[config.mk]
export PLATFORM = ihp-sg13g2
export DESIGN_NAME = debug_uart_tx
export DESIGN_NICKNAME = d
export VERILOG_FILES = /design/src/rtl/debug_pkg.sv /design/src/rtl/uart_tx_byte.sv /design/src/rtl/debug_uart_tx.sv
export SDC_FILE = /design/constraint.sdc
export NUM_CORES = 1
export LEC_CHECK = 0
export BUFFER_PORTS_ARGS = -buffer_cell sg13g2_buf_2
export CORE_MARGIN = 35
export CORE_UTILIZATION = 30
export DETAILED_ROUTE_END_ITERATION = 6
export GPL_TIMING_DRIVEN = 0
export PLACE_DENSITY = 0.44
export SLEW_MARGIN = 15
export SYNTH_ARGS = -nofsm -noshare
export SYNTH_HDL_FRONTEND = slang
export SYNTH_SLANG_ARGS = --single-unit
[constraint.sdc]
create_clock -name clk -period 3.2 [get_ports clk]
set_clock_uncertainty 0.1 [all_clocks]
set_input_delay 0.96 -clock clk [delete_from_list [all_inputs] [get_ports clk]]
set_output_delay 0.96 -clock clk [all_outputs]
set_load 0.02 [all_outputs]
[src/rtl/debug_pkg.sv]
// debug_pkg: shared definitions for the debug-word UART transmitter.
//   ASCII_CR / ASCII_LF : line terminator characters appended to every word
//   NUM_HEX             : hex characters per 32-bit word
//   tx_state_t          : per-character serialiser states
//   frame_state_t       : word-level sequencer states
//   hex2ascii()         : nibble -> uppercase ASCII hex digit
package debug_pkg;

  localparam logic [7:0] ASCII_CR = 8'h0D;
  localparam logic [7:0] ASCII_LF = 8'h0A;
  localparam int unsigned NUM_HEX = 8;

  typedef enum logic [1:0] {
    IDLE,
    START,
    DATA,
    STOP
  } tx_state_t;

  typedef enum logic {
    FR_IDLE,
    FR_SEND
  } frame_state_t;

  // 0-9 -> '0'..'9' (0x30..0x39), A-F -> 'A'..'F' (0x41..0x46)
  function automatic logic [7:0] hex2ascii(input logic [3:0] nib);
    if (nib < 4'd10) begin
      return 8'h30 + {4'h0, nib};
    end
    return 8'h37 + {4'h0, nib};
  endfunction

endpackage

[src/rtl/uart_tx_byte.sv]
// uart_tx_byte: 8N1 byte serialiser.
//   clk      : system clock, rising edge
//   rst_n    : asynchronous active-low reset
//   valid    : byte offered for transmission
//   tx_byte  : byte to send (LSB first)
//   ready    : byte is taken when valid && ready; high while idle and in the
//              final cycle of a stop bit so characters chain with no gap
//   tx       : UART line, idle high
module uart_tx_byte
  import debug_pkg::*;
#(
  parameter int unsigned CLKS_PER_BIT = 868
) (
  input  logic       clk,
  input  logic       rst_n,
  input  logic       valid,
  input  logic [7:0] tx_byte,
  output logic       ready,
  output logic       tx
);

  localparam logic [15:0] BAUD_LAST = 16'(CLKS_PER_BIT - 1);

  tx_state_t   r_state;
  tx_state_t   w_state_nxt;
  logic [15:0] r_baud;
  logic [15:0] w_baud_nxt;
  logic [2:0]  r_bit;
  logic [2:0]  w_bit_nxt;
  logic [7:0]  r_shift;
  logic [7:0]  w_shift_nxt;
  logic        w_bit_end;

  assign w_bit_end = (r_baud == BAUD_LAST);

  always_ff @(posedge clk or negedge rst_n) begin
    if (!rst_n) begin
      r_state <= IDLE;
      r_baud  <= '0;
      r_bit   <= '0;
      r_shift <= '0;
    end else begin
      r_state <= w_state_nxt;
      r_baud  <= w_baud_nxt;
      r_bit   <= w_bit_nxt;
      r_shift <= w_shift_nxt;
    end
  end

  always_comb begin
    w_state_nxt = r_state;
    w_baud_nxt  = r_baud;
    w_bit_nxt   = r_bit;
    w_shift_nxt = r_shift;
    ready       = 1'b0;
    tx          = 1'b1;
    case (r_state)
      IDLE: begin
        ready      = 1'b1;
        w_baud_nxt = '0;
        if (valid) begin
          w_state_nxt = START;
          w_shift_nxt = tx_byte;
          w_bit_nxt   = '0;
        end
      end
      START: begin
        tx = 1'b0;
        if (w_bit_end) begin
          w_baud_nxt  = '0;
          w_bit_nxt   = '0;
          w_state_nxt = DATA;
        end else begin
          w_baud_nxt = r_baud + 16'd1;
        end
      end
      DATA: begin
        tx = r_shift[r_bit];
        if (w_bit_end) begin
          w_baud_nxt = '0;
          if (r_bit == 3'd7) begin
            w_state_nxt = STOP;
          end else begin
            w_bit_nxt = r_bit + 3'd1;
          end
        end else begin
          w_baud_nxt = r_baud + 16'd1;
        end
      end
      STOP: begin
        // Last stop cycle doubles as the hand-off point for the next byte,
        // so the next start bit follows immediately.
        ready = w_bit_end;
        if (w_bit_end) begin
          w_baud_nxt = '0;
          if (valid) begin
            w_state_nxt = START;
            w_shift_nxt = tx_byte;
            w_bit_nxt   = '0;
          end else begin
            w_state_nxt = IDLE;
          end
        end else begin
          w_baud_nxt = r_baud + 16'd1;
        end
      end
      default: begin
        w_state_nxt = IDLE;
      end
    endcase
  end

endmodule

[src/rtl/debug_uart_tx.sv]
// debug_uart_tx: sends a snapshot of the 32-bit core debug word as eight
// uppercase ASCII hex characters followed by CR LF, 8N1.
//   clk   : system clock, rising edge
//   rst_n : asynchronous active-low reset
//   start : transmit request, accepted when not busy
//   data  : debug word, captured on acceptance
//   busy  : high from the cycle after acceptance until the frame completes
//   done  : one-cycle pulse in the cycle after the final stop bit
//   tx    : UART line, idle high
module debug_uart_tx
  import debug_pkg::*;
#(
  parameter int unsigned CLKS_PER_BIT = 868,
  parameter int unsigned NUM_HEX      = 8
) (
  input  logic        clk,
  input  logic        rst_n,
  input  logic        start,
  input  logic [31:0] data,
  output logic        busy,
  output logic        done,
  output logic        tx
);

  localparam logic [3:0] CHAR_LAST = 4'(NUM_HEX + 1);
  localparam logic [3:0] CHAR_CR   = 4'(NUM_HEX);

  frame_state_t r_state;
  frame_state_t w_state_nxt;
  logic [3:0]   r_char_idx;
  logic [31:0]  r_shadow;
  logic         r_done;

  logic         w_accept;
  logic         w_frame_end;
  logic         w_next_char;
  logic         w_valid;
  logic         w_ready;
  logic [7:0]   w_byte;
  logic [31:0]  w_src;
  logic [3:0]   w_idx;
  logic [31:0]  w_shifted;

  assign w_accept    = start && (r_state == FR_IDLE);
  assign w_frame_end = (r_state == FR_SEND) && w_ready && (r_char_idx == CHAR_LAST);
  assign w_next_char = (r_state == FR_SEND) && w_ready && (r_char_idx != CHAR_LAST);
  assign w_valid     = w_accept || w_next_char;

  // The first character is taken straight from the input word in the
  // acceptance cycle so its start bit lines up with busy rising; later
  // characters come from the shadow copy.
  assign w_src     = w_accept ? data : r_shadow;
  assign w_idx     = w_accept ? 4'd0 : (r_char_idx + 4'd1);
  assign w_shifted = w_src << {w_idx[2:0], 2'b00};

  always_comb begin
    w_byte = ASCII_LF;
    if (w_idx < CHAR_CR) begin
      w_byte = hex2ascii(w_shifted[31:28]);
    end else if (w_idx == CHAR_CR) begin
      w_byte = ASCII_CR;
    end
  end

  always_comb begin
    w_state_nxt = r_state;
    case (r_state)
      FR_IDLE: if (w_accept)    w_state_nxt = FR_SEND;
      FR_SEND: if (w_frame_end) w_state_nxt = FR_IDLE;
      default:                  w_state_nxt = FR_IDLE;
    endcase
  end

  always_ff @(posedge clk or negedge rst_n) begin
    if (!rst_n) begin
      r_state <= FR_IDLE;
    end else begin
      r_state <= w_state_nxt;
    end
  end

  always_ff @(posedge clk or negedge rst_n) begin
    if (!rst_n) begin
      r_char_idx <= '0;
      r_shadow   <= '0;
      r_done     <= 1'b0;
    end else begin
      r_done <= w_frame_end;
      if (w_accept) begin
        r_shadow   <= data;
        r_char_idx <= '0;
      end else if (w_next_char) begin
        r_char_idx <= r_char_idx + 4'd1;
      end
    end
  end

  uart_tx_byte #(
    .CLKS_PER_BIT(CLKS_PER_BIT)
  ) u_tx_byte (
    .clk     (clk),
    .rst_n   (rst_n),
    .valid   (w_valid),
    .tx_byte (w_byte),
    .ready   (w_ready),
    .tx      (tx)
  );

  assign busy = (r_state == FR_SEND);
  assign done = r_done;

endmodule

[ihp-sg13g2_excerpts/config.mk]
# Some lines of ihp-sg13g2/config.mk
# A value set with ?= is a default, which the design's own settings replace.
export DONT_USE_CELLS += \
sg13g2_lgcp_1 \
sg13g2_sighold \
sg13g2_slgcp_1 \
sg13g2_dfrbp_2
export CORE_MARGIN ?= 17.5
export PLACE_DENSITY ?= 0.65
export MIN_ROUTING_LAYER    ?= Metal2
export MAX_ROUTING_LAYER    ?= Metal5
[ihp-sg13g2_excerpts/tech.lef]
# Some lines of ihp-sg13g2/lef/sg13g2_tech.lef
LAYER Metal2
  TYPE ROUTING ;
  DIRECTION VERTICAL ;
  PITCH 0.48 ;
  WIDTH 0.20 ;
END Metal2
LAYER Metal3
  TYPE ROUTING ;
  DIRECTION HORIZONTAL ;
  PITCH 0.42 ;
  WIDTH 0.20 ;
END Metal3
LAYER Metal4
  TYPE ROUTING ;
  DIRECTION VERTICAL ;
  PITCH 0.48 ;
  WIDTH 0.20 ;
END Metal4
LAYER Metal5
  TYPE ROUTING ;
  DIRECTION HORIZONTAL ;
  PITCH 0.42 ;
  WIDTH 0.20 ;
END Metal5
# Some lines of ihp-sg13g2/lef/sg13g2_stdcell.lef
SITE CoreSite
  CLASS CORE ;
  SIZE 0.48 BY 3.78 ;
END CoreSite
[ihp-sg13g2_excerpts/setRC.tcl]
# Some lines of ihp-sg13g2/setRC.tcl
# kohm/um and pF/um, for estimates until the routed wires are extracted.
set_layer_rc -layer Metal2 -resistance 2.53519E-03 -capacitance 1.69121E-04
set_layer_rc -layer Metal3 -resistance 1.54329E-03 -capacitance 1.82832E-04
set_layer_rc -layer Metal4 -resistance 6.31424E-04 -capacitance 1.66454E-04
set_layer_rc -layer Metal5 -resistance 6.84051E-04 -capacitance 8.57431E-05
set_wire_rc -signal -resistance 2.07259E-03 -capacitance 1.73072E-04
set_wire_rc -clock -resistance 2.48603E-03 -capacitance 1.44812E-04
[ihp-sg13g2_excerpts/cells.lib]
/* Parts of the Liberty data used for synthesis and timing (excerpt, values as in the source).
   Cells: for some kinds of gate, the type with the most total area after synthesis of run 1. Some
   cells of the worst setup path after layout of run 1 are included. Some of that path's arcs have
   their delay table, with only the index points near the path's slews and loads. Where several
   tables fit an arc's edges, the slowest sets its delay; tables that set no delay on this path are
   left out. Further tables are examples, with their first few index points only. Other cells,
   attributes and tables are omitted. */
/* ihp-sg13g2/lib/sg13g2_stdcell_typ_1p20V_25C.lib */
library (sg13g2_stdcell_typ_1p20V_25C) {
  delay_model : table_lookup;
  capacitive_load_unit (1,pf);
  leakage_power_unit : "1pW";
  time_unit : "1ns";
  voltage_unit : "1V";
  input_threshold_pct_fall : 50;
  input_threshold_pct_rise : 50;
  nom_temperature : 25;
  nom_voltage : 1.2;
  output_threshold_pct_fall : 50;
  output_threshold_pct_rise : 50;
  slew_lower_threshold_pct_fall : 20;
  slew_lower_threshold_pct_rise : 20;
  slew_upper_threshold_pct_fall : 80;
  slew_upper_threshold_pct_rise : 80;
  operating_conditions (sg13g2_stdcell_typ_1p20V_25C) {
    process : 1;
    temperature : 25;
    voltage : 1.2;
  }
  lu_table_template (TIMING_DELAY_7x7ds1) {
    variable_1 : input_net_transition;
    variable_2 : total_output_net_capacitance;
  }
  power_lut_template (passive_POWER_7x1ds1) {
    variable_1 : input_transition_time;
  }
  cell (sg13g2_buf_1) {
    area : 7.2576;
    pin (X) {
      direction : "output";
      function : "A";
      timing () {
        related_pin : "A";
        timing_sense : positive_unate;
        timing_type : combinational;
        cell_rise (TIMING_DELAY_7x7ds1) {
          index_1 ("0.0186, 0.0966, 0.174, 0.3294, 0.6408");
          index_2 ("0.001, 0.0234, 0.039, 0.0648, 0.108");
          values ( \
            "0.0497009, 0.115315, 0.158891, 0.230819, 0.350969", \
            "0.0829743, 0.149228, 0.192875, 0.26469, 0.385024", \
            "0.103788, 0.170779, 0.214343, 0.286279, 0.406452", \
            "0.132908, 0.202704, 0.246186, 0.317797, 0.437829", \
            "0.172056, 0.249008, 0.292117, 0.363637, 0.483223" \
          );
        }
      }
    }
    pin (A) {
      direction : "input";
      capacitance : 0.00226339;
    }
  }
  cell (sg13g2_buf_2) {
    area : 9.072;
    pin (X) {
      direction : "output";
      function : "A";
      timing () {
        related_pin : "A";
        timing_sense : positive_unate;
        timing_type : combinational;
        cell_rise (TIMING_DELAY_7x7ds1) {
          index_1 ("0.0186, 0.0966");
          index_2 ("0.001, 0.0468, 0.078");
          values ( \
            "0.0560683, 0.126202, 0.169967", \
            "0.0935084, 0.164723, 0.20844" \
          );
        }
      }
    }
    pin (A) {
      direction : "input";
      capacitance : 0.00261926;
    }
  }
  cell (sg13g2_dfrbpq_1) {
    area : 48.9888;
    cell_leakage_power : 510.516;
    pin (Q) {
      direction : "output";
      function : "IQ";
    }
    pin (CLK) {
      direction : "input";
      capacitance : 0.00276968;
      internal_power () {
        rise_power (passive_POWER_7x1ds1) {
          index_1 ("0.0186, 0.0966");
          values ( \
            "0.0110468, 0.0106605" \
          );
        }
      }
    }
    pin (D) {
      direction : "input";
      capacitance : 0.00141962;
    }
    pin (RESET_B) {
      direction : "input";
      capacitance : 0.00508666;
    }
    ff (IQ,IQN) {
      clear : "RESET_B'";
      clocked_on : "CLK";
      next_state : "D";
    }
  }
  cell (sg13g2_mux2_1) {
    area : 18.144;
    cell_leakage_power : 246.339;
    pin (X) {
      direction : "output";
      function : "(!S*A0)+(S*A1)";
      timing () {
        related_pin : "S";
        timing_sense : negative_unate;
        timing_type : combinational;
        when : "(A0 * !A1)";
        cell_fall (TIMING_DELAY_7x7ds1) {
          index_1 ("0.0966, 0.174, 0.3294, 0.6408");
          index_2 ("0.001, 0.0234");
          values ( \
            "0.171992, 0.237997", \
            "0.193266, 0.259153", \
            "0.223782, 0.289763", \
            "0.268417, 0.334422" \
          );
        }
      }
    }
    pin (A0) {
      direction : "input";
      capacitance : 0.00278055;
    }
    pin (A1) {
      direction : "input";
      capacitance : 0.00288461;
    }
    pin (S) {
      direction : "input";
      capacitance : 0.00505031;
    }
  }
  cell (sg13g2_nor2_1) {
    area : 7.2576;
    cell_leakage_power : 82.9235;
    pin (Y) {
      direction : "output";
      function : "!(A+B)";
    }
    pin (A) {
      direction : "input";
      capacitance : 0.00304068;
    }
    pin (B) {
      direction : "input";
      capacitance : 0.00291906;
    }
  }
  cell (sg13g2_nor2b_1) {
    area : 9.072;
    pin (Y) {
      direction : "output";
      function : "!(A+!B_N)";
      timing () {
        related_pin : "B_N";
        timing_sense : positive_unate;
        timing_type : combinational;
        cell_rise (TIMING_DELAY_7x7ds1) {
          index_1 ("0.0186, 0.0966");
          index_2 ("0.039, 0.0648, 0.108");
          values ( \
            "0.292994, 0.441362, 0.689935", \
            "0.327056, 0.475574, 0.724119" \
          );
        }
      }
    }
    pin (A) {
      direction : "input";
      capacitance : 0.00292348;
    }
    pin (B_N) {
      direction : "input";
      capacitance : 0.00226593;
    }
  }
}
== The excerpt's cells in the synthesized netlist of run 1 ==
{| class="wikitable"
|+ Cells by type
! cell type !! number !! area of all instances (um2)
|-
| dfrbpq_1 || 65 || 3184.3
|-
| mux2_1 || 42 || 762.0
|-
| nor2_1 || 30 || 217.7
|-
| nor2b_1 || 7 || 63.5
|-
| buf_2 || 6 || 54.4
|-
| buf_1 || 5 || 36.3
|-
| types not in the excerpt (24) || 149 || 1587.3
|-
| all cells || 304 || 5905.6
|}

== Worst setup path after layout of run 1, arc by arc ==
With extracted wires. A load is pins plus wire; the timer also models wire resistance, so a delay can differ from the table's value at that load.

* Kind: input to register
* Arrival at the input port: 0.9600 ns

{| class="wikitable"
|+ Arcs
! cell type !! timing arc !! edge in and out !! input wire delay (ns) !! input transition (ns) !! fanout !! load (pF) !! cell delay (ns) !! arrival at the output (ns)
|-
| buf_2 || A->X || rise->rise || 0.0002 || 0.0004 || 4 || 0.0147 || 0.0682 || 1.0284
|-
| nor2b_1 || B_N->Y || rise->rise || 0.0001 || 0.0396 || 8 || 0.0392 || 0.3028 || 1.3314
|-
| buf_1 || A->X || rise->rise || 0.0001 || 0.3316 || 3 || 0.0129 || 0.1703 || 1.5018
|-
| buf_1 || A->X || rise->rise || 0.0001 || 0.0676 || 8 || 0.0563 || 0.2270 || 1.7288
|-
| buf_1 || A->X || rise->rise || 0.0020 || 0.2336 || 3 || 0.0293 || 0.1990 || 1.9298
|-
| buf_1 || A->X || rise->rise || 0.0002 || 0.1263 || 8 || 0.0660 || 0.2759 || 2.2060
|-
| mux2_1 || S->X || rise->fall || 0.0002 || 0.2723 || 1 || 0.0025 || 0.2169 || 2.4231
|}

* Arrival time: 2.4231 ns
* Data required time: 3.2840 ns
* Path slack: 0.8609 ns

==> key figures, run 1 <==
Synth
  – Most used DFF post-synth: dfrbpq_1
  – Syn Nets: 339
  – Synth unique cells: 30
  – Yosys warnings: 1
  – Mapped cell area: 0.00591 mm²
  – Sequential cell area fraction in the yosys report: 53.9%
  – FF+latch count, synth: 65
  – Syn Inst Count: 304
  – Synthesized area per cell: 19.4 µm²

Cells and area
  – Commonest non-fill, non-tap cells in the layout: dfrbpq_1, buf_2, mux2_1
  – Final Cell Area: 0.00723 mm²
  – Reg area: 0.00318 mm²
  – Area of the multi-input gates: 0.00250 mm²
  – Synth-to-layout area growth: 22.5%
  – Fill count: 1193
  – Commonest non-fill, non-tap cell in the layout: dfrbpq_1
  – Ant. Diodes: 0
  – Count of nets after finishing: 417
  – Share of layout cells above drive strength 1: 17.2%

Critical path
  – Worst-path fanout max: 8
  – Register-to-register setup slack: 1.21 ns
  – R2r endpoint: u_tx_byte.r_shift[0]$_DFFE_PN0P_
  – R2R cell count: 10
  – Worst Path Required: 3.28 ns
  – Critical path arrival: 2.42 ns
  – Worst R2R Start: r_char_idx[2]$_DFFE_PN0P_
  – CP Launch Type: primary input
  – CP Class: in -> reg
  – Critical path endpoint category: register

CTS
  – Clk buf depth: 2
  – Clock Sinks: 65
  – Post-CTS Hold Fix Bufs: 0
  – Cts repair resizes: 0
  – CTS Root Cell: buf_8
  – Post-CTS setup buffer count: 0
  – H-tree levels: 4
  – Clock slew seen by the registers of the worst setup and hold paths: 0.03 ns
  – CTS tree: built
  – TritonCTS Buffers: 17
  – Worst skew pair latency: 0.30 ns

Routing
  – Routed Antenna Nets: 0
  – WL/cell: 30.6 µm
  – Max Used Layer: Metal4
  – WL Metal4: 103 µm
  – Final WL: 12100 µm
  – First drt pass iteration count: 4
  – Routed wl Metal3: 5520 µm
  – Number of vias per cell: 5.96
  – Drt drc: 0
  – Metal2 Routed Length: 6470 µm
  – Via count: 2356
  – Initial DRC Count: 52

Placed design
  – HPWL Detailed: 9260 µm
  – Placed inst area: 0.00640 mm²
  – DP Worst Slack: 0.494 ns
  – PortBufs: 37
  – Gp weighted congestion: 0.493

GRT
  – Initial antenna violation count: 0
  – GR Overflow Total: 0
  – Vias in the first global route: 2631
  – Total GRT Usage: 3.82%
  – Largest net degree at the start of global routing: 17
  – Global-route wire length before repair: 18700 µm

Floorplan
  – Starting Density: 31.0%
  – Ports: 38
  – Die H: 210 µm
  – Core Footprint: 0.0191 mm²
  – # rows: 36
  – # Taps: 0
  – Full die area: 0.0442 mm²
  – Die X-Extent: 210 µm

Power
  – Pwr Total: 2.36 mW
  – Maximum vdd drop: 2.50 mV
  – Power density over the cells: 326 mW/mm²
  – Lkg Pwr: 784 nW

Timing
  – F_max: 428 MHz
  – Final min period: 2.34 ns
  – Unrepaired setup endpoints after global routing: false
  – Slew Viols, Final: 0
  – Final WS setup: 0.861 ns
  – Worst-Margin Slew: 0.332 ns
  – Max-fanout violation count: 1
  – Final period utilization: 73.1%
  – Setup TNS Final: 0 ns
  – Final setup fails: 0
  – Final hold viol count: 0
  – Slew headroom: 86.8%

Hold path
  – Worst hold path type: reg -> reg
  – Worst Hold Depth: 2
  – Hold_sp: u_tx_byte.r_shift[5]$_DFFE_PN0P_
  – Worst Hold Endpoint: u_tx_byte.r_shift[5]$_DFFE_PN0P_

Status
  – Failing checks: max-fanout violations
  – Outcome: complete, but fails checks

Flow run
  – # Max-Cap Violations: 0
routing by layer:
metal,global-route usage [%],up-vias
Metal5,0,-
Metal4,0,0
Metal3,6.40,18
Metal2,9.10,1058
Metal1,-,1280
through the flow:
step / hold slack, ns / cells / utilization (%)
after floorplan: 0.163 / 304 / -
after global placement: 0.185 / 341 / 32.7
after detailed placement: 0.192 / 363 / 33.6
after CTS: 0.199 / 395 / 37.9
after global routing: 0.220 / 395 / 37.9
final: 0.196 / 395 / 37.9
worst max-delay path, cell delays in order:
cell and delay (ns):
buf_2 0.07, nor2b_1 0.30, buf_1 0.17, buf_1 0.23, buf_1 0.20, buf_1 0.28
mux2_1 0.22
state kept, by name, indices dropped and copies added (netlist names):
register / count
u_tx_byte.r_bit: 3
done: 1
u_tx_byte.r_baud: 16
r_char_idx: 4
u_tx_byte.r_shift: 6
u_tx_byte.r_state: 2
busy: 1
r_shadow: 32
how the worst max path moves through the flow:
| stage | from | to | slack (ns) | cells after the start |
|---|---|---|---|---|
| after floorplan | start | r_shadow[23]$_DFF_PN0_ | 1.18 | 4 |
| after global placement | start | r_shadow[28]$_DFF_PN0_ | 0.69 | 5 |
| after detailed placement | start | r_shadow[30]$_DFF_PN0_ | 0.49 | 7 |
| after CTS | start | r_shadow[30]$_DFF_PN0_ | 0.81 | 7 |
| after global routing | start | r_shadow[29]$_DFF_PN0_ | 0.74 | 7 |
| final | start | r_shadow[29]$_DFF_PN0_ | 0.86 | 7 |
cells in the mapped netlist (5+ instances only):
library cell / n / area (µm²)
nand2_1: 17 / 123
inv_1: 11 / 59.9
nand4_1: 9 / 98.0
a21oi_1: 13 / 118
nor2b_1: 7 / 63.5
nand2b_1: 11 / 99.8
xor2_1: 13 / 189
mux2_1: 42 / 762
buf_1: 5 / 36.3
o21ai_1: 17 / 154
buf_2: 6 / 54.4
and2_1: 7 / 63.5
a22oi_1: 8 / 86.8
dfrbpq_1: 65 / 3180
nor2_1: 30 / 218
nand3_1: 7 / 63.5
xnor2_1: 8 / 116
cell families (layout without fill, tap and decap cells):
family | Yosys count | count (layout) | share of synthesized area [%]
AND/OR/NAND/NOR | 103 | 103 | 15.3
flip-flops | 65 | 65 | 53.9
AO/OA/AOI/OAI | 45 | 45 | 7.74
multiplexers | 44 | 44 | 14.2
buffers and inverters | 26 | 117 | 3.69
XOR/XNOR | 21 | 21 | 5.16
power by group:
part,switching (mW),internal [mW]
sequential,0.0163,1.14
clock,0.316,0.761
combinational,0.0520,0.0676
total,0.385,1.97
final cells by class:
cell class,instances,share of cell area [%]
clock buffers,17,10.4
clock inverters,15,1.13
inverters,11,0.828
multi-input cells,213,34.6
repair buffers,59,6.85
plain buffers,15,2.18
flip-flops and latches,65,44.0
No activity file was read; power rests on OpenSTA's default activity.
==> run 2: changes to the inputs <==
--- a/config.mk
+++ b/config.mk
@@ -5,6 +5,7 @@
 export SDC_FILE = /design/constraint.sdc
 export NUM_CORES = 1
 export LEC_CHECK = 0
+export ABC_AREA = 1
 export BUFFER_PORTS_ARGS = -buffer_cell sg13g2_buf_2
 export CORE_MARGIN = 35
 export CORE_UTILIZATION = 30
==> constraint.sdc (replaced) <==
create_clock -name clk -period 2.4 [get_ports clk]
set_clock_uncertainty 0.1 [all_clocks]
set_input_delay 0.72 -clock clk [delete_from_list [all_inputs] [get_ports clk]]
set_output_delay 0.72 -clock clk [all_outputs]
set_load 0.02 [all_outputs]
==> key figures, run 2 <==
Status
  – Failing checks: max-fanout violations
  – Outcome: complete, but fails checks

Timing
  – F_max: 449 MHz
  – Final hold viol count: 0 (unchanged)
  – Unrepaired setup endpoints after global routing: false
  – Worst-Margin Slew: 0.271 ns (-0.0603 ns)
  – Slew headroom: 89.2% (+2.4 points)
  – Slew Viols, Final: 0 (unchanged)
  – Max-fanout violation count: 1 (unchanged)
  – Final min period: 2.22 ns
  – Final WS setup: 0.175 ns (-0.686 ns)
  – Final period utilization: 92.7%
  – Final setup fails: 0 (unchanged)

Cells and area
  – Count of nets after finishing: 502 (+20%)
  – Commonest non-fill, non-tap cells in the layout: dfrbpq_1, inv_1, nand2_1
  – Commonest non-fill, non-tap cell in the layout: dfrbpq_1
  – Share of layout cells above drive strength 1: 19.6% (+2.4 points)
  – Top reg by flops: r_shadow
  – Max FFs per register: 32 (unchanged)
  – Final core occ: 38.4% (+0.45 points)
  – Fill count: 1254 (+5.1%)
  – Ant. Diodes: 0 (unchanged)
  – Largest regs: r_shadow x32, u_tx_byte.r_baud x16, u_tx_byte.r_shift x6
  – Synth-to-layout area growth: 22.5% (about the same)

CTS
  – CTS Root Cell: buf_8
  – Worst skew pair latency: 0.29 ns (about the same)
  – Clock Sinks: 65 (unchanged)
  – H-tree levels: 4 (unchanged)
  – Post-CTS Hold Fix Bufs: 0 (unchanged)
  – Clk buf depth: 2 (unchanged)
  – TritonCTS Buffers: 17 (unchanged)
  – Clock slew seen by the registers of the worst setup and hold paths: 0.03 ns (about the same)
  – CTS tree: built

Routing
  – Via count: 2650 (+12%)
  – Metal2 Routed Length: 6400 µm (-1.1%)
  – Routed Antenna Nets: 0 (unchanged)
  – WL Metal4: 148 µm (+44%)
  – Final WL: 12300 µm (+1.3%)
  – Initial DRC Count: 96 (+85%)
  – Number of vias per cell: 5.52 (-7.4%)
  – Drt drc: 0 (unchanged)
  – Routed wl Metal3: 5710 µm (+3.4%)
  – WL/cell: 25.5 µm (-17%)
  – First drt pass iteration count: 4 (unchanged)

Floorplan
  – Die H: 212 µm (+0.62%)
  – Die X-Extent: 212 µm (+0.62%)
  – Core Footprint: 0.0192 mm² (+0.68%)
  – Full die area: 0.0448 mm² (+1.2%)
  – Starting Density: 31.3% (+0.37 points)
  – Ports: 38 (unchanged)
  – # Taps: 0 (unchanged)
  – # rows: 36 (unchanged)

Hold path
  – Worst hold path type: reg -> reg
  – Worst Hold Endpoint: u_tx_byte.r_baud[0]$_DFF_PN0_
  – Hold_sp: u_tx_byte.r_baud[0]$_DFF_PN0_
  – Worst Hold Depth: 1 (-1)

Placed design
  – PortBufs: 37 (unchanged)
  – Gp weighted congestion: 0.481 (-2.4%)
  – HPWL Detailed: 9440 µm (+1.9%)
  – DP Worst Slack: -0.196 ns (-0.690 ns)

Critical path
  – Worst-path fanout max: 8 (unchanged)
  – Register-to-register setup slack: 0.41 ns (-0.80 ns)
  – CP Launch Type: primary input
  – Worst path slowest cell: buf_1
  – Critical path endpoint category: register
  – Max incr delay on CP: 0.18 ns (-0.12 ns)
  – R2r endpoint: u_tx_byte.r_shift[1]$_DFFE_PN0P_
  – Critical path arrival: 2.30 ns (-0.12 ns)
  – Worst R2R Start: busy$_DFF_PN0_
  – CP dominant cell by count: nand2_1
  – Worst Path Required: 2.47 ns (-0.81 ns)
  – CP Class: in -> reg
  – Crit path cell chain: buf_2 -> nand2_2 -> buf_8 -> buf_1 -> buf_4 -> buf_1 -> nand2b_1 -> o21ai_1 -> a21oi_1 -> o21ai_1 -> nand2_1 -> nand2_1 -> nand2_1 -> nor2b_1 -> nor2_2 -> nand2_1 -> nand2_1
  – R2R cell count: 17 (+7)

Synth
  – Area contributors post-synth: dfrbpq_1, nand2_1, o21ai_1
  – Top-count cell post-synth: dfrbpq_1
  – Most used DFF post-synth: dfrbpq_1
  – Syn Inst Count: 387 (+27%)
  – Largest area contributor in the netlist: dfrbpq_1
  – Mapped cell area: 0.00602 mm² (+1.9%)
  – Top cell type's share of synthesized area: 52.9% (-0.99 points)
  – Synthesized area per cell: 15.5 µm² (-20%)
  – FF+latch count, synth: 65 (unchanged)
  – Synth unique cells: 31 (+3.3%)
  – Yosys warnings: 1 (unchanged)
  – Syn Nets: 422 (+24%)
  – Sequential cell area fraction in the yosys report: 52.9% (-0.99 points)
  – Post-synth top cells: dfrbpq_1, inv_1, nand2_1, nor2_1, o21ai_1

Power
  – Power density over the cells: 394 mW/mm² (+21%)
  – Lkg Pwr: 778 nW (-0.70%)
  – Maximum vdd drop: 3.22 mV (+29%)

GRT
  – Vias in the first global route: 2947 (+12%)
  – GR Overflow Total: 0 (unchanged)
  – Total GRT Usage: 3.84% (+0.022 points)
  – Largest net degree at the start of global routing: 17 (unchanged)
  – Global-route wire length before repair: 19300 µm (+2.8%)
  – Initial antenna violation count: 0 (unchanged)

Flow run
  – # Max-Cap Violations: 0 (unchanged)
run 2: routing by layer:
| metal | share of wire, % | vias to the layer above | global-route usage (%) |
|---|---|---|---|
| Metal1 | - | 1483 | - |
| Metal2 | 52 | 1150 | 8.91 |
| Metal4 | 1.2 | 0 | 0.0865 |
| Metal5 | 0 | - | 0 |
| Metal3 | 47 | 17 | 6.58 |
run 2: how the worst max path moves through the flow:
stage,startpoint,endpoint,cells after the start
global placement,start,u_tx_byte.r_shift[0]$_DFFE_PN0P_,14
finish,start,u_tx_byte.r_shift[1]$_DFFE_PN0P_,17
CTS,start,u_tx_byte.r_shift[1]$_DFFE_PN0P_,17
global route,start,u_tx_byte.r_shift[0]$_DFFE_PN0P_,16
detailed placement,start,u_tx_byte.r_shift[1]$_DFFE_PN0P_,17
floorplan,start,u_tx_byte.r_shift[1]$_DFFE_PN0P_,13
run 2: power breakdown:
part / total (mW) / internal (mW) / switching [mW]
Sequential: 1.43 / 1.43 / 0
Clock: 1.44 / 1.01 / 0.423
Combinational: 0.0372 / 0.0163 / 0.0208
Total: 2.91 / 2.46 / 0.444
run 2: metrics by stage:
stage | power [mW] | cells | hold slack (ns) | area [µm²] | TNS (ns)
after CTS | 2.94 | 478 | 0.184 | 7340 | 0
final | 2.91 | 480 | 0.180 | 7370 | 0
after global placement | 1.48 | 424 | 0.175 | 6350 | 0
after floorplan | 1.44 | 387 | 0.158 | 6020 | 0
after global routing | 2.99 | 480 | 0.195 | 7370 | 0
after detailed placement | 1.48 | 446 | 0.176 | 6510 | -0.958
run 2: kinds of logic (layout without fill, tap and decap cells):
group / Yosys count / count (layout) / share of synthesized area (%)
multiplexers: 14 / 14 / 4.25
AND/OR/NAND/NOR: 189 / 189 / 27.1
AO/OA/AOI/OAI: 54 / 54 / 8.35
flip-flops: 65 / 65 / 52.9
buffers and inverters: 65 / 158 / 7.39
run 2: critical path, delay by kind of cell:
family                 cells  cell delay, ns
AO/OA/AOI/OAI              3            0.23
buffers and inverters      5            0.67
AND/OR/NAND/NOR            9            0.69
run 2: layout make-up:
| type | count | area, µm² | area share, % |
|---|---|---|---|
| multi-input cells | 257 | 2390 | 32.4 |
| clock buffers | 17 | 749 | 10.2 |
| inverters | 55 | 318 | 4.31 |
| plain buffers | 10 | 127 | 1.72 |
| repair buffers | 61 | 521 | 7.07 |
| clock inverters | 15 | 81.6 | 1.11 |
| flip-flops and latches | 65 | 3180 | 43.2 |
run 2: repair_timing:
action | in CTS | in global routing
setup buffers | 0 | 2
resized for setup | 0 | 2
endpoints found under the setup margin | 0 | 6
==> run 3: changes to the inputs <==
--- a/config.mk
+++ b/config.mk
@@ -6,13 +6,17 @@
 export NUM_CORES = 1
 export LEC_CHECK = 0
 export ABC_AREA = 1
+export ABC_CLOCK_PERIOD_IN_PS = 2400
 export BUFFER_PORTS_ARGS = -buffer_cell sg13g2_buf_2
+export CELL_PAD_IN_SITES_DETAIL_PLACEMENT = 1
+export CELL_PAD_IN_SITES_GLOBAL_PLACEMENT = 1
 export CORE_MARGIN = 35
 export CORE_UTILIZATION = 30
 export DETAILED_ROUTE_END_ITERATION = 6
 export GPL_TIMING_DRIVEN = 0
-export PLACE_DENSITY = 0.44
+export PLACE_DENSITY = 0.53
 export SLEW_MARGIN = 15
 export SYNTH_ARGS = -nofsm -noshare
 export SYNTH_HDL_FRONTEND = slang
+export SYNTH_HIERARCHICAL = 1
 export SYNTH_SLANG_ARGS = --single-unit
==> key figures, run 3 <==
Status
  – Outcome: complete, but fails checks
  – Failing checks: max-fanout violations

Synth
  – Syn Nets: 430 (+1.9%)
  – Post-synth top cells: dfrbpq_1, inv_1, nand2_1, nor2_1, nand3_1
  – Top-count cell post-synth: dfrbpq_1
  – Largest area contributor in the netlist: dfrbpq_1
  – Most used DFF post-synth: dfrbpq_1
  – Top cell type's share of synthesized area: 52.6% (-0.35 points)
  – Yosys warnings: 4 (+3)
  – Sequential cell area fraction in the yosys report: 52.6% (-0.35 points)
  – Synth unique cells: 26 (-16%)
  – Syn Inst Count: 395 (+2.1%)
  – FF+latch count, synth: 67 (+3.1%)
  – Area contributors post-synth: dfrbpq_1, mux2_1, nand2_1
  – Synthesized area per cell: 15.8 µm² (+1.7%)
  – Mapped cell area: 0.00624 mm² (+3.8%)

CTS
  – CTS tree: built
  – CTS Root Cell: buf_8
  – H-tree levels: 4 (unchanged)
  – Clock Sinks: 67 (+3.1%)
  – Clk buf depth: 2 (unchanged)
  – TritonCTS Buffers: 17 (unchanged)
  – Post-CTS Hold Fix Bufs: 0 (unchanged)
  – Clock slew seen by the registers of the worst setup and hold paths: 0.03 ns (about the same)
  – Worst skew pair latency: 0.30 ns (about the same)

Cells and area
  – Max FFs per register: 32 (unchanged)
  – Top reg by flops: r_shadow
  – Commonest non-fill, non-tap cells in the layout: inv_1, dfrbpq_1, nand2_1
  – Share of layout cells above drive strength 1: 19.6% (-0.031 points)
  – Fill count: 1418 (+13%)
  – Count of nets after finishing: 515 (+2.6%)
  – Final core occ: 37.9% (-0.51 points)
  – Ant. Diodes: 0 (unchanged)
  – Largest regs: r_shadow x32, u_tx_byte/r_baud x16, u_tx_byte/r_shift x8
  – Synth-to-layout area growth: 22.1%
  – Fin cells: 491 (+2.3%)

Routing
  – WL/cell: 27.7 µm (+8.5%)
  – Number of vias per cell: 5.70 (+3.3%)
  – Metal2 Routed Length: 7540 µm (+18%)
  – Routed wl Metal3: 6040 µm (+5.8%)
  – First drt pass iteration count: 4 (unchanged)
  – WL Metal4: 25 µm (-83%)
  – Initial DRC Count: 51 (-47%)
  – Drt drc: 0 (unchanged)
  – Routed Antenna Nets: 0 (unchanged)
  – Via count: 2800 (+5.7%)
  – Final WL: 13600 µm (+11%)

Timing
  – Worst-Margin Slew: 0.319 ns (+0.0475 ns)
  – Unrepaired setup endpoints after global routing: false
  – F_max: 463 MHz (+3.0%)
  – Slew Viols, Final: 0 (unchanged)
  – Final period utilization: 90.0% (-2.7 points)
  – Max-fanout violation count: 1 (unchanged)
  – Final setup fails: 0 (unchanged)
  – Slew headroom: 87.3% (-1.9 points)
  – Final min period: 2.16 ns (-0.0650 ns)
  – Final hold viol count: 0 (unchanged)

Critical path
  – CP Launch Type: primary input
  – Critical path endpoint category: register
  – CP Class: in -> reg
  – Crit path buffers/inverters: 3 (-2)
  – Register-to-register setup slack: 0.32 ns (-0.09 ns)
  – Critical path arrival: 2.23 ns (-0.07 ns)
  – Worst path slowest cell: nor2b_2
  – Crit path max-delay family: simple AND/OR/NAND/NOR gates
  – Max incr delay on CP: 0.19 ns (about the same)
  – Worst-path fanout max: 8 (unchanged)
  – Worst Path Required: 2.47 ns (about the same)
  – Crit path cell chain: buf_2 -> nand2_2 -> nand2_2 -> nor2b_2 -> buf_8 -> buf_1 -> nand2_1 -> nand3_1 -> nand2_1 -> nand2_1 -> nand2_1 -> nor2_2 -> a21oi_1 -> nand2_1 -> nand2b_2 -> mux2_1
  – CP dominant cell by count: nand2_1

Placed design
  – Dpl cells: 456 (+2.2%)
  – HPWL Detailed: 10500 µm (+12%)
  – Gp weighted congestion: 0.491 (+2.1%)
  – PortBufs: 37 (unchanged)

Hold path
  – Worst hold path type: reg -> reg

GRT
  – GR Overflow Total: 0 (unchanged)
  – Largest net degree at the start of global routing: 17 (unchanged)
  – Vias in the first global route: 3131 (+6.2%)
  – Global-route wire length before repair: 21100 µm (+9.5%)
  – Total GRT Usage: 4.14% (+0.30 points)
  – Initial antenna violation count: 0 (unchanged)

Floorplan
  – Ports: 38 (unchanged)
  – # rows: 37 (+2.8%)
  – Die H: 214 µm (+1.2%)
  – Core Footprint: 0.0201 mm² (+4.9%)
  – Full die area: 0.0459 mm² (+2.5%)
  – # Taps: 0 (unchanged)
  – Die X-Extent: 214 µm (+1.2%)
  – Starting Density: 31.0% (-0.33 points)

Power
  – Maximum vdd drop: 9.07 mV (+180%)
  – Lkg Pwr: 790 nW (+1.5%)
  – Power density over the cells: 387 mW/mm² (-1.9%)

Flow run
  – # Max-Cap Violations: 0 (unchanged)
run 3: cell count changes in the layout (fill, tap and decap cells not counted), moves of 3 or more:
cell | previous run | this run
o21ai_1 | 33 | 26
mux2_1 | 13 | 18
buf_2 | 43 | 39
nor2_2 | 7 | 2
nand2b_2 | 0 | 4
buf_1 | 23 | 28
nor3_2 | 1 | 4
inv_1 | 64 | 67
nand2b_1 | 29 | 25
nand2_2 | 11 | 17
run 3: power by group:
| group | switching, mW | internal (mW) |
|---|---|---|
| Combinational | 0.0218 | 0.0165 |
| Sequential | 0 | 1.47 |
| Clock | 0.428 | 1.01 |
run 3: cell type report:
| type | instances | area, µm² | area share [%] |
|---|---|---|---|
| timing repair buffer | 66 | 557 | 7.31 |
| tie | 1 | 7.26 | 0.0952 |
| inverter | 57 | 316 | 4.14 |
| multi-input combinational | 262 | 2500 | 32.8 |
| sequential | 67 | 3280 | 43.1 |
| clock inverter | 13 | 70.8 | 0.928 |
| buffer | 8 | 138 | 1.81 |
| clock buffer | 17 | 749 | 9.83 |
run 3: logic make-up after synthesis:
logic type | share of synthesized area, %
buffers and inverters | 7.27
other | 0.116
DFF | 52.6
AOI/OAI and AO/OA | 6.89
and+or+nand+nor | 27.9
muxes | 5.23
run 3: routing by layer:
layer   GRT usage (%)  share of wire, %  vias to the layer above
Metal5              0                 0                        -
Metal4              0              0.18                        0
Metal3           6.80                44                        8
Metal2           10.1                55                     1270
Metal1              -                 -                     1522
run 3: final timing paths:
| check | to | startpoint | depth (start not counted) |
|---|---|---|---|
| setup / recovery | u_tx_byte/r_shift[2]$_DFFE_PN0P_ | start | 16 |
| hold / removal | u_tx_byte/r_baud[0]$_DFF_PN0_ | u_tx_byte/r_baud[0]$_DFF_PN0_ | 1 |
| min in group asynchronous | u_tx_byte/r_shift[7]$_DFFE_PN0P_ | rst_n | 3 |
| max in group asynchronous | r_shadow[22]$_DFF_PN0_ | rst_n | 5 |
| setup reg to reg | u_tx_byte/r_bit[2]$_DFFE_PN0P_ | u_tx_byte/r_baud[14]$_DFF_PN0_ | 17 |
| hold reg to reg | u_tx_byte/r_baud[0]$_DFF_PN0_ | u_tx_byte/r_baud[0]$_DFF_PN0_ | 1 |
run 3: what timing repair did:
action / in CTS / in global routing
setup buffers: 0 / 5
setup endpoints to repair: 0 / 10
resized for setup: 0 / 4
run 3: per-stage QoR:
| step | power (mW) | hold WS, ns | area [µm²] | worst slack [ns] | TNS [ns] |
|---|---|---|---|---|---|
| 2_1_floorplan | 1.48 | 0.159 | 6240 | 0.498 | 0 |
| 3_3_place_gp | 1.52 | 0.173 | 6580 | 0.128 | 0 |
| 3_5_place_dp | 1.52 | 0.177 | 6750 | -0.0527 | -0.129 |
| 4_1_cts | 2.99 | 0.186 | 7570 | 0.0947 | 0 |
| 5_1_grt | 3.04 | 0.202 | 7620 | 0.0254 | 0 |
| 6_report | 2.95 | 0.182 | 7620 | 0.240 | 0 |
